### src/rtl/ahb_lite_initiator_if.sv
// Signal bundle for ahb_lite_initiator: command/response side plus the AHB-Lite bus.
// master is the initiator's view; slave is the environment (command source and AHB slave).
interface ahb_lite_initiator_if;
  logic        cmd_valid;
  logic        cmd_ready;
  logic        cmd_write;
  logic [31:0] cmd_addr;
  logic [2:0]  cmd_size;
  logic [31:0] cmd_wdata;

  logic        rsp_valid;
  logic [31:0] rsp_rdata;
  logic        rsp_err;
  logic        rsp_abort;

  logic [31:0] HADDR;
  logic [1:0]  HTRANS;
  logic        HWRITE;
  logic [2:0]  HSIZE;
  logic [2:0]  HBURST;
  logic        HMASTLOCK;
  logic [3:0]  HPROT;
  logic [31:0] HWDATA;
  logic [31:0] HRDATA;
  logic        HREADY;
  logic        HRESP;

  modport master (
    input  cmd_valid, cmd_write, cmd_addr, cmd_size, cmd_wdata,
    input  HRDATA, HREADY, HRESP,
    output cmd_ready, rsp_valid, rsp_rdata, rsp_err, rsp_abort,
    output HADDR, HTRANS, HWRITE, HSIZE, HBURST, HMASTLOCK, HPROT, HWDATA
  );

  modport slave (
    output cmd_valid, cmd_write, cmd_addr, cmd_size, cmd_wdata,
    output HRDATA, HREADY, HRESP,
    input  cmd_ready, rsp_valid, rsp_rdata, rsp_err, rsp_abort,
    input  HADDR, HTRANS, HWRITE, HSIZE, HBURST, HMASTLOCK, HPROT, HWDATA
  );
endinterface

### src/rtl/ahb_lite_initiator.sv
// Two-stage (address/data phase) AHB-Lite single-transfer initiator with in-order responses.
// Optional macro AHB_INIT_ALIGN_CHECK_EN: misaligned halfword/word commands are aborted instead of issued.
module ahb_lite_initiator (
  input  logic                 sim_clock,
  input  logic                 power_on_reset_n,
  ahb_lite_initiator_if.master bus
);

  localparam logic [1:0] HTRANS_IDLE   = 2'b00;
  localparam logic [1:0] HTRANS_NONSEQ = 2'b10;

  typedef enum logic [1:0] {
    ERR_OK,
    ERR_ONE,
    ERR_TWO
  } err_state_t;

  err_state_t err_state_reg, err_state_next;

  // Address-phase slot; an aborted entry rides the pipeline for ordering but never shows NONSEQ.
  logic        ap_valid_reg, ap_valid_next;
  logic        ap_abort_reg, ap_abort_next;
  logic [31:0] ap_addr_reg,  ap_addr_next;
  logic        ap_write_reg, ap_write_next;
  logic [2:0]  ap_size_reg,  ap_size_next;
  logic [31:0] ap_wdata_reg, ap_wdata_next;

  logic        dp_valid_reg, dp_valid_next;
  logic        dp_abort_reg, dp_abort_next;
  logic        dp_write_reg, dp_write_next;
  logic [31:0] dp_wdata_reg, dp_wdata_next;

  logic        rsp_valid_reg, rsp_valid_next;
  logic [31:0] rsp_rdata_reg, rsp_rdata_next;
  logic        rsp_err_reg,   rsp_err_next;
  logic        rsp_abort_reg, rsp_abort_next;

  logic        cmd_ready;
  logic        cmd_accept;
  logic        cmd_illegal;
  logic        cmd_misaligned;
  logic        cmd_reject;
  logic        ap_advance;
  logic        dp_on_bus;
  logic        dp_done;
  logic        dp_drive_wdata;
  logic [31:0] hwdata;

  assign cmd_ready   = (!ap_valid_reg || bus.HREADY) && (err_state_reg != ERR_TWO);
  assign cmd_accept  = bus.cmd_valid && cmd_ready;
  assign cmd_illegal = (bus.cmd_size > 3'd2);

`ifdef AHB_INIT_ALIGN_CHECK_EN
  assign cmd_misaligned = ((bus.cmd_size == 3'd1) && bus.cmd_addr[0]) ||
                          ((bus.cmd_size == 3'd2) && (bus.cmd_addr[1:0] != 2'b00));
`else
  assign cmd_misaligned = 1'b0;
`endif

  assign cmd_reject = cmd_illegal || cmd_misaligned;

  // An aborted data-phase entry is not on the bus, so it retires without waiting for HREADY.
  assign dp_on_bus      = dp_valid_reg && !dp_abort_reg;
  assign dp_done        = dp_valid_reg && (dp_abort_reg || bus.HREADY);
  assign ap_advance     = ap_valid_reg && bus.HREADY;
  assign dp_drive_wdata = dp_on_bus && dp_write_reg;

  always_comb begin
    err_state_next = err_state_reg;
    case (err_state_reg)
      ERR_OK: begin
        if (dp_on_bus && bus.HRESP && !bus.HREADY) begin
          err_state_next = ERR_ONE;
        end
      end
      // Leave on any HREADY so a malformed second error cycle cannot wedge the pipeline.
      ERR_ONE: begin
        if (bus.HREADY) begin
          err_state_next = ERR_TWO;
        end
      end
      ERR_TWO: begin
        err_state_next = ERR_OK;
      end
      default: begin
        err_state_next = ERR_OK;
      end
    endcase
  end

  always_comb begin
    ap_valid_next = ap_valid_reg;
    ap_abort_next = ap_abort_reg;
    ap_addr_next  = ap_addr_reg;
    ap_write_next = ap_write_reg;
    ap_size_next  = ap_size_reg;
    ap_wdata_next = ap_wdata_reg;

    if (ap_advance) begin
      ap_valid_next = 1'b0;
    end
    if (cmd_accept) begin
      ap_valid_next = 1'b1;
      ap_abort_next = cmd_reject;
      // Rejected commands leave the address-phase fields untouched so they never reach HSIZE/HADDR.
      if (!cmd_reject) begin
        ap_addr_next  = bus.cmd_addr;
        ap_write_next = bus.cmd_write;
        ap_size_next  = bus.cmd_size;
        ap_wdata_next = bus.cmd_wdata;
      end
    end
    if (err_state_next == ERR_ONE) begin
      ap_abort_next = 1'b1;
    end
  end

  always_comb begin
    dp_valid_next = dp_valid_reg;
    dp_abort_next = dp_abort_reg;
    dp_write_next = dp_write_reg;
    dp_wdata_next = dp_wdata_reg;

    if (dp_done) begin
      dp_valid_next = 1'b0;
    end
    if (ap_advance) begin
      dp_valid_next = 1'b1;
      dp_abort_next = ap_abort_reg;
      dp_write_next = ap_write_reg;
      dp_wdata_next = ap_wdata_reg;
    end
  end

  always_comb begin
    rsp_valid_next = dp_done;
    rsp_err_next   = 1'b0;
    rsp_abort_next = 1'b0;
    rsp_rdata_next = 32'h0;
    if (dp_done) begin
      rsp_abort_next = dp_abort_reg;
      rsp_err_next   = dp_abort_reg || bus.HRESP || (err_state_reg == ERR_ONE);
      if (!dp_abort_reg && !dp_write_reg && !bus.HRESP) begin
        rsp_rdata_next = bus.HRDATA;
      end
    end
  end

  always_ff @(posedge sim_clock or negedge power_on_reset_n) begin
    if (!power_on_reset_n) begin
      err_state_reg <= ERR_OK;
      ap_valid_reg  <= 1'b0;
      ap_abort_reg  <= 1'b0;
      ap_addr_reg   <= 32'h0;
      ap_write_reg  <= 1'b0;
      ap_size_reg   <= 3'd0;
      ap_wdata_reg  <= 32'h0;
      dp_valid_reg  <= 1'b0;
      dp_abort_reg  <= 1'b0;
      dp_write_reg  <= 1'b0;
      dp_wdata_reg  <= 32'h0;
      rsp_valid_reg <= 1'b0;
      rsp_rdata_reg <= 32'h0;
      rsp_err_reg   <= 1'b0;
      rsp_abort_reg <= 1'b0;
    end else begin
      err_state_reg <= err_state_next;
      ap_valid_reg  <= ap_valid_next;
      ap_abort_reg  <= ap_abort_next;
      ap_addr_reg   <= ap_addr_next;
      ap_write_reg  <= ap_write_next;
      ap_size_reg   <= ap_size_next;
      ap_wdata_reg  <= ap_wdata_next;
      dp_valid_reg  <= dp_valid_next;
      dp_abort_reg  <= dp_abort_next;
      dp_write_reg  <= dp_write_next;
      dp_wdata_reg  <= dp_wdata_next;
      rsp_valid_reg <= rsp_valid_next;
      rsp_rdata_reg <= rsp_rdata_next;
      rsp_err_reg   <= rsp_err_next;
      rsp_abort_reg <= rsp_abort_next;
    end
  end

  for (genvar gi = 0; gi < 4; gi++) begin : g_hwdata_lane
    assign hwdata[gi*8 +: 8] = dp_drive_wdata ? dp_wdata_reg[gi*8 +: 8] : 8'h00;
  end

  assign bus.cmd_ready = cmd_ready;
  assign bus.rsp_valid = rsp_valid_reg;
  assign bus.rsp_rdata = rsp_rdata_reg;
  assign bus.rsp_err   = rsp_err_reg;
  assign bus.rsp_abort = rsp_abort_reg;

  assign bus.HTRANS    = (ap_valid_reg && !ap_abort_reg) ? HTRANS_NONSEQ : HTRANS_IDLE;
  assign bus.HADDR     = ap_addr_reg;
  assign bus.HWRITE    = ap_write_reg;
  assign bus.HSIZE     = ap_size_reg;
  assign bus.HWDATA    = hwdata;
  assign bus.HBURST    = 3'b000;
  assign bus.HMASTLOCK = 1'b0;
  assign bus.HPROT     = 4'b0011;

endmodule

### src/flat_wrapper.sv
// flat-port wrapper written by rule: the top's interface ports become plain ports
module ahb_lite_initiator_flat 
  (sim_clock, power_on_reset_n, bus_cmd_valid, bus_cmd_write, bus_cmd_addr, bus_cmd_size, bus_cmd_wdata, bus_HRDATA, bus_HREADY, bus_HRESP, bus_cmd_ready, bus_rsp_valid, bus_rsp_rdata, bus_rsp_err, bus_rsp_abort, bus_HADDR, bus_HTRANS, bus_HWRITE, bus_HSIZE, bus_HBURST, bus_HMASTLOCK, bus_HPROT, bus_HWDATA);
  ahb_lite_initiator_if bus_i ();
  input  logic sim_clock;
  input  logic power_on_reset_n;
  input wire logic [$bits(bus_i.cmd_valid)-1:0] bus_cmd_valid;
  input wire logic [$bits(bus_i.cmd_write)-1:0] bus_cmd_write;
  input wire logic [$bits(bus_i.cmd_addr)-1:0] bus_cmd_addr;
  input wire logic [$bits(bus_i.cmd_size)-1:0] bus_cmd_size;
  input wire logic [$bits(bus_i.cmd_wdata)-1:0] bus_cmd_wdata;
  input wire logic [$bits(bus_i.HRDATA)-1:0] bus_HRDATA;
  input wire logic [$bits(bus_i.HREADY)-1:0] bus_HREADY;
  input wire logic [$bits(bus_i.HRESP)-1:0] bus_HRESP;
  output wire logic [$bits(bus_i.cmd_ready)-1:0] bus_cmd_ready;
  output wire logic [$bits(bus_i.rsp_valid)-1:0] bus_rsp_valid;
  output wire logic [$bits(bus_i.rsp_rdata)-1:0] bus_rsp_rdata;
  output wire logic [$bits(bus_i.rsp_err)-1:0] bus_rsp_err;
  output wire logic [$bits(bus_i.rsp_abort)-1:0] bus_rsp_abort;
  output wire logic [$bits(bus_i.HADDR)-1:0] bus_HADDR;
  output wire logic [$bits(bus_i.HTRANS)-1:0] bus_HTRANS;
  output wire logic [$bits(bus_i.HWRITE)-1:0] bus_HWRITE;
  output wire logic [$bits(bus_i.HSIZE)-1:0] bus_HSIZE;
  output wire logic [$bits(bus_i.HBURST)-1:0] bus_HBURST;
  output wire logic [$bits(bus_i.HMASTLOCK)-1:0] bus_HMASTLOCK;
  output wire logic [$bits(bus_i.HPROT)-1:0] bus_HPROT;
  output wire logic [$bits(bus_i.HWDATA)-1:0] bus_HWDATA;
  assign bus_i.cmd_valid = bus_cmd_valid;
  assign bus_i.cmd_write = bus_cmd_write;
  assign bus_i.cmd_addr = bus_cmd_addr;
  assign bus_i.cmd_size = bus_cmd_size;
  assign bus_i.cmd_wdata = bus_cmd_wdata;
  assign bus_i.HRDATA = bus_HRDATA;
  assign bus_i.HREADY = bus_HREADY;
  assign bus_i.HRESP = bus_HRESP;
  assign bus_cmd_ready = bus_i.cmd_ready;
  assign bus_rsp_valid = bus_i.rsp_valid;
  assign bus_rsp_rdata = bus_i.rsp_rdata;
  assign bus_rsp_err = bus_i.rsp_err;
  assign bus_rsp_abort = bus_i.rsp_abort;
  assign bus_HADDR = bus_i.HADDR;
  assign bus_HTRANS = bus_i.HTRANS;
  assign bus_HWRITE = bus_i.HWRITE;
  assign bus_HSIZE = bus_i.HSIZE;
  assign bus_HBURST = bus_i.HBURST;
  assign bus_HMASTLOCK = bus_i.HMASTLOCK;
  assign bus_HPROT = bus_i.HPROT;
  assign bus_HWDATA = bus_i.HWDATA;
  ahb_lite_initiator u_core (.sim_clock(sim_clock), .power_on_reset_n(power_on_reset_n), .bus(bus_i));
endmodule
### config.mk
export PLATFORM = asap7
export DESIGN_NAME = ahb_lite_initiator_flat
export DESIGN_NICKNAME = d
export VERILOG_FILES = /design/src/rtl/ahb_lite_initiator_if.sv /design/src/rtl/ahb_lite_initiator.sv /design/src/flat_wrapper.sv
export SDC_FILE = /design/constraint.sdc
export NUM_CORES = 1
export LEC_CHECK = 0
export BUFFER_PORTS_ARGS = -buffer_cell BUFx2_ASAP7_75t_R
export CORE_UTILIZATION = 54
export CORNER = TC
export CTS_BUF_LIST = BUFx2_ASAP7_75t_R
export DETAILED_ROUTE_END_ITERATION = 10
export PLACE_DENSITY = 0.84
export SLEW_MARGIN = 0
export SYNTH_ARGS = -nofsm -noshare
export SYNTH_HDL_FRONTEND = slang
export SYNTH_SLANG_ARGS = --single-unit
### constraint.sdc
# times in ps, capacitances in fF
create_clock -name sim_clock -period 320 [get_ports sim_clock]
set_input_delay 64 -clock sim_clock [delete_from_list [all_inputs] [get_ports sim_clock]]
set_output_delay 64 -clock sim_clock [all_outputs]
set_load 1 [all_outputs]
* After elaboration in Yosys (flattened, before gate mapping)
Index checks and enable logic that the tools add are counted.
** Word-level totals
- Output and inout port bits :: 114
- Register bits :: 142
- Logic and storage cells :: 64
** Cells by class
- Eq/ne operators :: 3
- Muxes and demuxes :: 18
- Bitwise operators :: 1
- Magnitude comparators :: 1
- Reductions and logical operators :: 26
** Operator list (number)
- 32-bit 2-to-1 mux :: 2
- 8-bit 2-to-1 mux :: 4
- 1-bit logical AND :: 11
- 1-bit 2-to-1 mux :: 8
- 1-bit logical NOT :: 6
- 2-bit 2-to-1 mux :: 3
- 2-bit nonzero test :: 3
- 2-bit by 1-bit equality test with 1-bit output, second input constant :: 2
- 1-bit logical OR :: 4
- 2-bit one-hot mux with 2 select lines :: 1
- 3-bit by 2-bit > comparator with 1-bit output, second input constant :: 1
- 2-bit logical NOT :: 1
- 2-bit inequality test, second input constant :: 1
- 2-bit AND reduction :: 1
- 1-bit inverter :: 1

* Logic depth before layout (Yosys ltp)
Gate-level depths: netlist of the first run.
- Depth in word-level cells :: 8
- Gate-level depth with buffers :: 7
- Depth with buffers taken out :: 4

* Least setup slack after synthesis of the first run
Ideal clock, no wire load.
- Path type :: reg-to-output
- Start point :: register u_core.dp_abort_reg
- End point :: output port bus_HWDATA[0]
- Arrival time :: 201.4 ps
- Path slack :: 54.6 ps
- Cell stages (with the launch flop) :: 6
- Path buffers :: 2
- Required time :: 256.0 ps
- Cells stage by stage :: DFFASRHQNx1 > INVx1 > OR3x1 > BUFx2 > BUFx2 > NOR2x1
** Between the ends
- Cells in the longest elaborated chain, start to end :: 4
** RTL lines
- from (decl) :: RTL line ahb_lite_initiator.sv:29 : logic dp_abort_reg, dp_abort_next;
- from (signal assigned) :: RTL line ahb_lite_initiator.sv:175 : dp_abort_reg <= dp_abort_next;
- 1-bit logical NOT :: RTL line ahb_lite_initiator.sv:63 : assign dp_on_bus = dp_valid_reg && !dp_abort_reg;
- 1-bit logical AND :: RTL line ahb_lite_initiator.sv:63
- 1-bit logical AND :: RTL line ahb_lite_initiator.sv:66 : assign dp_drive_wdata = dp_on_bus && dp_write_reg;
- 8-bit 2-to-1 mux :: RTL line ahb_lite_initiator.sv:186 : assign hwdata[gi*8 +: 8] = dp_drive_wdata ? dp_wdata_reg[gi*8 +: 8] : 8'h00;
- to (decl) :: RTL line flat_wrapper.sv:27 : output wire logic [$bits(bus_i.HWDATA)-1:0] bus_HWDATA;
Every way passes these cells.

* Worst setup path in the final report of the first run
- Start point :: register u_core.dp_abort_reg
- End point :: output port bus_HWDATA[25]
Same word-level chain as after synthesis.

==> results of run 1 <==
-- metrics by stage --
stage | power, W | cells | hold WS (ps) | TNS, ps | setup slack (ps)
after floorplan | 0.000834 | 709 | 42.8 | 0 | 54.6
after global placement | 0.000929 | 980 | 60.0 | 0 | 51.9
after detailed placement | 0.000935 | 980 | 60.2 | 0 | 48.2
after CTS | 0.00121 | 1086 | 2.61 | -548 | -20.6
after global routing | 0.00126 | 1111 | 0.0632 | -1020 | -34.7
final | 0.00122 | 1111 | 9.39 | -543 | -20.8
-- cell families (layout without fill, tap and decap cells) --
| logic type | after synthesis | in the layout | share of synthesized area, % |
|---|---|---|---|
| other cells | 2 | 151 | 0.0978 |
| simple gates | 145 | 145 | 14.3 |
| flops | 142 | 142 | 60.2 |
| compound gates | 145 | 145 | 17.1 |
| buf+inv | 126 | 434 | 8.31 |
-- worst max-delay path: cells and delay by family (launching register included) --
family / cells / cell delay [ps]
buffers and inverters: 3 / 59
DFF: 1 / 69
and+or+nand+nor: 2 / 62
-- cells in the final DEF, fill, tap and decap left out, types with 2 or more instances in the layout --
cell / Yosys / final
AND2x2: 35 / 35
AND3x1: 66 / 66
AO21x1: 34 / 34
AO21x2: 36 / 36
AOI21x1: 65 / 65
BUFx2: 36 / 287
BUFx3: 6 / 44
BUFx6f: 6 / 8
DFFASRHQNx1: 142 / 142
INVx1: 78 / 77
INVx2: 0 / 8
INVx3: 0 / 5
INVx4: 0 / 2
NAND2x1: 4 / 4
NOR2x1: 33 / 24
NOR2x2: 0 / 9
OA211x2: 2 / 2
OA21x2: 8 / 8
OR2x2: 2 / 2
TIEHIx1: 1 / 144
TIELOx1: 1 / 7
-- final timing paths --
path | start | to | slack, ps | depth (start not counted)
setup / recovery | u_core.dp_abort_reg$_DFFE_PN0P_ | bus_HWDATA[25] | -21 | 5
hold / removal | bus_cmd_addr[14] | u_core.bus.HADDR[14]$_DFFE_PN0P_ | 9 | 3
setup reg to reg | u_core.err_state_reg[0]$_DFF_PN0_ | u_core.bus.HADDR[4]$_DFFE_PN0P_ | 52 | 5
hold reg to reg | u_core.dp_wdata_reg[2]$_DFFE_PN0P_ | u_core.dp_wdata_reg[2]$_DFFE_PN0P_ | 58 | 1
max in group asynchronous | power_on_reset_n | u_core.ap_wdata_reg[9]$_DFFE_PN0P_ | 183 | 4
min in group asynchronous | power_on_reset_n | u_core.dp_wdata_reg[15]$_DFFE_PN0P_ | 23 | 3
-- cell type report --
| class | instances | area share, % |
|---|---|---|
| tap | 94 | 2.23 |
| tie | 151 | 5.38 |
| sequential | 142 | 43.9 |
| multi-input combinational | 290 | 23.3 |
| inverter | 78 | 2.79 |
| clock buffer | 18 | 1.07 |
| timing repair buffer | 324 | 20.5 |
| clock inverter | 14 | 0.772 |
-- layer usage --
layer	GRT usage [%]	vias to the layer above	wire (um)
M2	24.7	3714	691
M7	0	-	0
M5	4.13	0	89
M3	21.0	595	999
M4	5.02	100	284
M1	-	2518	-
M6	0	0	0
-- power groups by stage --
stage	Combinational [W]	Clock, W	Sequential (W)
5_1_grt	0.000360	0.000274	0.000622
3_5_place_dp	0.000305	0	0.000629
2_1_floorplan	0.000217	0	0.000618
4_1_cts	0.000333	0.000259	0.000614
3_3_place_gp	0.000302	0	0.000628
6_report	0.000342	0.000257	0.000616
-- what timing repair did --
action	in CTS	in global routing
endpoints found under the setup margin	32	32
endpoints found under the hold margin	105	26
pin swaps	1	0
setup buffers	4	0
hold buffers	68	25
resized for setup	44	8
gates cloned	2	0
==> impl_metrics.ini, run 1 <==
[status]
status = finished with violations
violations = negative setup slack

[floorplanning]
die-width_um = 14.9
core-area_um2 = 162
initial_core_util_pct = 55.1
dieArea_um2 = 221
io_pins = 219
fp-row-count = 47
dieHeight_um = 14.9

[synthesis]
synthArstFlopShare_pct = 100
yosysTopAreaCellShare_pct = 60.2
ys_types = 21
synth_cells = 560
syn-cell-area_um2 = 89.5
ys_top_cells_by_count = 142 x DFFASRHQNx1, 78 x INVx1, 66 x AND3x1
ys.warnings.count = 1
synth.avg_cell_area_um2 = 0.160
yosys-top-cells-area = DFFASRHQNx1 60%, AOI21x1 8.5%, AND3x1 6.5%
ys_ff_latch = 142
yosysMostFrequentCell = DFFASRHQNx1
synth_seq_area_share_pct = 60.2
yosysTopAreaCell = DFFASRHQNx1
synthFlopType = DFFASRHQNx1

[clocking]
clockBufferDepth = 2
cts.sinks = 142
cts_buffers = 17
cts_tree = built
root_buffer = BUFx2
clock_latency_ps = 82
htree_levels = 4
cts.clk_slew.worst_paths_ps = 37

[pwr]
powerDensity_nw_per_um2 = 9910
pwr-share-seq_pct = 50.7
swShare_pct = 35.0
comb_power_share_pct = 28.2
switchingPower_w = 0.000426
pwr-share-clk_pct = 21.1
internal-power_w = 0.000790
p_leak_nw = 86.2
ir_drop_mv = 2.77

[route]
route.antenna.remaining_nets = 0
drt_pass1_iterations = 3
wl_per_cell_um = 1.86
vias = 6927
first_iter_violations = 195
drc = 0
wl_mm = 2.06
via_per_inst = 6.23

[final_layout]
areaGrowthSynthToFinish_pct = 37.2
drive_gt1_share_pct = 44.4
final_cell_area_um2 = 123
multi_input_area_um2 = 28.6
nets = 1109
post-route-util_pct = 75.6
antennaDiodeCount = 0
ff_latch_area_um2 = 53.8
fillers = 763

[sta]
fin_crit_sh_pct = 106
finalSetupViolCount = 32
slew_headroom_pct = 63.2
fmax_ghz = 2.93
slew_viol_final = 0
tightest_slew_ps = 118
setup_ws_ps = -20.8
finalCriticalPeriod_ps = 341
hold_viol = 0
skew_ps = 7.25
rsz0062_at_grt = true

[worst_setup_path]
worstSetupStartpointType = flip-flop
cp-end-kind = output port
crit_arrival_ps = 277
path_cells = INVx2 -> OR3x2 -> BUFx12f -> NOR2x1 -> BUFx3
critPathSlowestCell = DFFASRHQNx1
cp_max_fo = 11
critical_path_class = reg -> out
cp_data_required_time_ps = 256
cp_slowest_stage_delay_ps = 69

[job]
cap_violations = 0

[placed_design]
place.gp.congestion = 0.583
port_buffers = 209
hpwl_mm = 1.39
place_area_um2 = 112

[global_routing]
overflow = 0
grt_start_max_net_pins = 60
track_usage_pct = 11.1
grt_pass1_wl_mm = 3.16
grt_pass1_vias = 6313

[worst_hold_path]
hold_class = in -> reg
No activity file was read; power rests on OpenSTA's default activity.
==> run 2, diff against run 1 <==
CORE_MARGIN = 1   (was not set)
CORE_UTILIZATION = 49   (was 54)
PLACE_DENSITY = 0.8   (was 0.84)
clock period = 310 ps   (was 320 ps; I/O delays follow)
==> impl_metrics.ini, run 2 (synthesized netlist as in run 1, its figures left out) <==
[status]
status = finished with violations
violations = negative setup slack

[worst_setup_path]
cp_data_required_time_ps = 248
cp.depth = 5
worstSetupStartpointType = flip-flop
cp_max_fo = 13
path_cells = INVx2 -> OR3x2 -> BUFx6f -> NOR2x1 -> BUFx2
cp-endpoint = bus_HWDATA[25]
startpoint = u_core.dp_abort_reg$_DFFE_PN0P_
ff2ff_setup_slack_ps = 40
rr_endpoint = u_core.ap_wdata_reg[14]$_DFFE_PN0P_
reg2reg_depth = 5
critPathSlowestCell = DFFASRHQNx1
crit_arrival_ps = 278
timing.rr.start = u_core.ap_valid_reg$_DFFE_PN0P_
cp_slowest_stage_delay_ps = 68
crit_family = flip-flops
cp-end-kind = output port
critical_path_class = reg -> out
path_buf_inv = 3

[job]
cap_violations = 0

[clocking]
root_buffer = BUFx2
cts_tree = built
clock_latency_ps = 81
clockBufferDepth = 2
cts.clk_slew.worst_paths_ps = 33
cts.sinks = 142
cts_buffers = 17
htree_levels = 4

[global_routing]
grt_pass1_wl_mm = 3.19
grt_start_max_net_pins = 52
track_usage_pct = 10.3
grt_pass1_vias = 6409
overflow = 0

[route]
first_iter_violations = 143
via_per_inst = 6.10
wl_per_cell_um = 1.82
drt_pass1_iterations = 3
route.antenna.remaining_nets = 0
wl_mm = 2.03
vias = 6822
drc = 0

[worst_hold_path]
hold_class = in -> reg
worstHoldPathCells = 3

[pwr]
ir_drop_mv = 3.17
p_leak_nw = 84.6
total_power_w = 0.00124
powerDensity_nw_per_um2 = 10100

[final_layout]
areaGrowthSynthToFinish_pct = 36.8
drive_gt1_share_pct = 44.3
final_common_cell = BUFx2
antennaDiodeCount = 0
finalNonFillerCells = 1118
nets = 1115
post-route-util_pct = 68.8
most-common-layout-cells = 304 x BUFx2, 144 x TIEHIx1, 142 x DFFASRHQNx1

[sta]
finalCriticalPeriod_ps = 340
fin_crit_sh_pct = 110
slew_viol_final = 0
finalSetupViolCount = 32
slew_headroom_pct = 52.9
tightest_slew_ps = 151
fmax_ghz = 2.94
skew_ps = 7.28
rsz0062_at_grt = true
hold_viol = 0
setup_ws_ps = -30.0

[placed_design]
place.gp.congestion = 0.555
port_buffers = 209
post-place-ws_ps = 30.8
hpwl_mm = 1.41
placed_cells = 987

[floorplanning]
initial_core_util_pct = 50.3
dieArea_um2 = 241
dieHeight_um = 15.5
die-width_um = 15.5
fp-row-count = 49
io_pins = 219
core-area_um2 = 178
## run 2: cell types whose count changed in the layout (fill, tap and decap cells not counted), sizes merged
cell	before	now
BUF	342	349
INV	92	88
## run 2: cell type report
| class | count | area [um^2] |
|---|---|---|
| fillers | 879 | 55.5 |
| flip-flops and latches | 142 | 53.8 |
| multi-input cells | 290 | 28.4 |
| repair buffers | 330 | 25.3 |
| tie cells | 151 | 6.60 |
| inverters | 78 | 3.44 |
| well taps | 98 | 2.86 |
| clock buffers | 19 | 1.39 |
| clock inverters | 10 | 0.642 |
## run 2: stage by stage
step | hold slack [ps] | setup TNS [ps] | instance area, um^2
floorplan | 40.8 | 0 | 96.0
global placement | 59.7 | 0 | 112
detailed placement | 60.3 | 0 | 112
CTS | 1.70 | -897 | 120
global route | 0.0106 | -1375 | 122
finish | 8.45 | -832 | 122
## run 2: what timing repair did
action	4_1_cts	5_1_grt
cloned	1	1
hold buffers	68	25
setup buffers	0	7
setup endpoints to repair	33	33
pin swaps	0	0
endpoints found under the hold margin	75	25
gates resized for setup	29	7
## run 2: worst min-delay path by stage
stage               slack [ps]                             endpoint                                 from
floorplan                   41      u_core.ap_abort_reg$_DFFE_PN0P_                     power_on_reset_n
global placement            60  u_core.dp_wdata_reg[13]$_DFFE_PN0P_  u_core.dp_wdata_reg[13]$_DFFE_PN0P_
detailed placement          60  u_core.dp_wdata_reg[13]$_DFFE_PN0P_  u_core.dp_wdata_reg[13]$_DFFE_PN0P_
CTS                          2        u_core.bus.HWRITE$_DFFE_PN0P_                        bus_cmd_write
global route              0.01   u_core.bus.rsp_rdata[13]$_DFF_PN0_                       bus_HRDATA[13]
finish                       8     u_core.bus.HADDR[20]$_DFFE_PN0P_                     bus_cmd_addr[20]
## run 2: power by group
group	internal, W	switching [W]	total (W)
Sequential	0.000561	0.0000710	0.000632
Clock	0.0000708	0.000181	0.000252
Combinational	0.000182	0.000170	0.000351
## run 2: layer usage
layer / global-route usage, % / routed length (um)
M7: 0 / 0
M4: 5.18 / 272
M2: 22.7 / 710
M5: 3.17 / 82
M3: 19.6 / 966
M6: 0 / 0
## run 2: worst register-to-register path, stage delays in order (launching register included)
cell and delay [ps]:
DFFASRHQNx1 69, OR2x2 30, OA211x2 47, BUFx3 48
AOI21x1 38, AO21x2 21
==> run 3, diff against run 2 <==
CORE_ASPECT_RATIO = 1.25   (was not set)
CORE_UTILIZATION = 54   (was 49)
PLACE_DENSITY = 0.84   (was 0.8)
clock period = 330 ps   (was 310 ps; I/O delays follow)
==> impl_metrics.ini, run 3 (synthesized netlist as in run 1, its figures left out) <==
[placed_design]
place.gp.congestion = 0.552
port_buffers = 209
hpwl_mm = 1.33
placed_cells = 991

[final_layout]
drive_gt1_share_pct = 43.5
antennaDiodeCount = 0
areaGrowthSynthToFinish_pct = 35.7
final_common_cell = BUFx2
most-common-layout-cells = 289 x BUFx2, 144 x TIEHIx1, 142 x DFFASRHQNx1
finalNonFillerCells = 1109
fillers = 776
ff_latch_area_um2 = 53.8
nets = 1095
post-route-util_pct = 74.1
multi_input_area_um2 = 28.5

[sta]
slew_headroom_pct = 55.3
hold_viol = 0
timing.hold.ws_ps = 8.23
finalSetupViolCount = 32
slew_viol_final = 0
fin_crit_sh_pct = 103
tns_ps = -247
tightest_slew_ps = 143
setup_ws_ps = -10.8
fmax_ghz = 2.93
rsz0062_at_grt = true
finalCriticalPeriod_ps = 341
skew_ps = 6.93

[route]
first_iter_violations = 166
wl_per_cell_um = 1.75
via_per_inst = 5.97
wl_mm = 1.95
vias = 6617
drt_pass1_iterations = 4
drc = 0
route.antenna.remaining_nets = 0

[worst_setup_path]
timing.rr.start = u_core.ap_valid_reg$_DFFE_PN0P_
crit_family = flip-flops
cp_data_required_time_ps = 264
startpoint = u_core.dp_abort_reg$_DFFE_PN0P_
critPathSlowestCell = DFFASRHQNx1
path_cells = INVx2 -> OR3x2 -> BUFx12f -> NOR2x1 -> BUFx2
rr_endpoint = u_core.bus.HADDR[31]$_DFFE_PN0P_
path_buf_inv = 3
crit_arrival_ps = 275
ff2ff_setup_slack_ps = 32
critical_path_class = reg -> out
cp_slowest_stage_delay_ps = 68
cp_max_fo = 10
cp-end-kind = output port
worstSetupStartpointType = flip-flop
reg2reg_depth = 5

[clocking]
htree_levels = 4
clockBufferDepth = 2
cts.sinks = 142
cts_buffers = 17
cts.clk_slew.worst_paths_ps = 36
root_buffer = BUFx2
clock_latency_ps = 83
cts_tree = built

[floorplanning]
io_pins = 219
dieHeight_um = 16.4
dieArea_um2 = 221
die-width_um = 13.5
initial_core_util_pct = 54.6
core-area_um2 = 164
fp-row-count = 53

[worst_hold_path]
holdCritStartpoint = bus_cmd_addr[5]
min_to = u_core.bus.HADDR[5]$_DFFE_PN0P_
worstHoldPathCells = 3
hold_class = in -> reg

[pwr]
ir_drop_mv = 2.77
powerDensity_nw_per_um2 = 9590
p_leak_nw = 83.5

[global_routing]
track_usage_pct = 10.8
grt_start_max_net_pins = 59
grt_pass1_wl_mm = 3.05
grt_pass1_vias = 6286
overflow = 0

[status]
violations = negative setup slack
status = finished with violations

[job]
cap_violations = 0
## run 3: cell types whose count changed in the layout (fill, tap and decap cells not counted)
cell     change
NOR2x2       +1
BUFx12f      +1
NOR2x1       -1
INVx3        +3
INVx2        +1
BUFx2       -15
BUFx10       -1
BUFx3        -7
INVx4        +1
## run 3: final cells by class
cell class	count	area share (%)
Sequential cell	142	44.3
Tap cell	106	2.55
Clock buffer	17	1.02
Tie cell	151	5.44
Inverter	78	2.83
Clock inverter	15	0.828
Multi-Input combinational cell	290	23.4
Timing Repair Buffer	310	19.6
## run 3: worst max path at each step
stage | endpoint | slack [ps] | cells past startpoint
3_3_place_gp | u_core.ap_abort_reg$_DFFE_PN0P_ | 36 | 6
4_1_cts | bus_HWDATA[28] | -13 | 5
5_1_grt | bus_HWDATA[28] | -26 | 5
6_report | bus_HWDATA[28] | -11 | 5
2_1_floorplan | bus_HWDATA[0] | 63 | 5
3_5_place_dp | u_core.bus.HADDR[4]$_DFFE_PN0P_ | 35 | 6
## run 3: layer usage
metal | part of all wire, % | up-vias | track usage (%) | wire, um
M5 | 5.1 | 0 | 3.78 | 99
M4 | 16 | 103 | 5.99 | 305
M1 | - | 2490 | - | -
M7 | 0 | - | 0 | 0
M2 | 31 | 3476 | 23.1 | 606
M6 | 0 | 0 | 0 | 0
M3 | 48 | 548 | 21.0 | 935
## run 3: power by group
group	switching, W	total (W)	internal (W)	leakage (nW)
Clock	0.000181	0.000248	0.0000665	2.16
Sequential	0.0000682	0.000595	0.000527	23.7
Combinational	0.000157	0.000322	0.000165	57.7
Total	0.000407	0.00116	0.000758	83.5
## run 3: stage by stage
step	cell area, um^2	total power, W	setup slack (ps)
3_5_place_dp	112	0.000904	34.5
3_3_place_gp	112	0.000898	35.7
2_1_floorplan	96.0	0.000809	62.6
5_1_grt	121	0.00121	-25.6
4_1_cts	120	0.00116	-13.4
6_report	121	0.00116	-10.8
## run 3: what timing repair did
| action | 4_1_cts | 5_1_grt |
|---|---|---|
| hold endpoints to repair | 95 | 41 |
| gates resized for setup | 20 | 13 |
| setup buffers | 3 | 0 |
| pin swaps | 1 | 0 |
| hold buffers | 68 | 14 |
| gates cloned | 0 | 1 |
| endpoints found under the setup margin | 31 | 33 |
## run 3: worst reg2reg max path, stage by stage, from the launching register on
cell and delay, ps:
DFFASRHQNx1 69, OR2x2 26, OA211x2 36, BUFx3 71, AND3x1 59, AO21x1 19
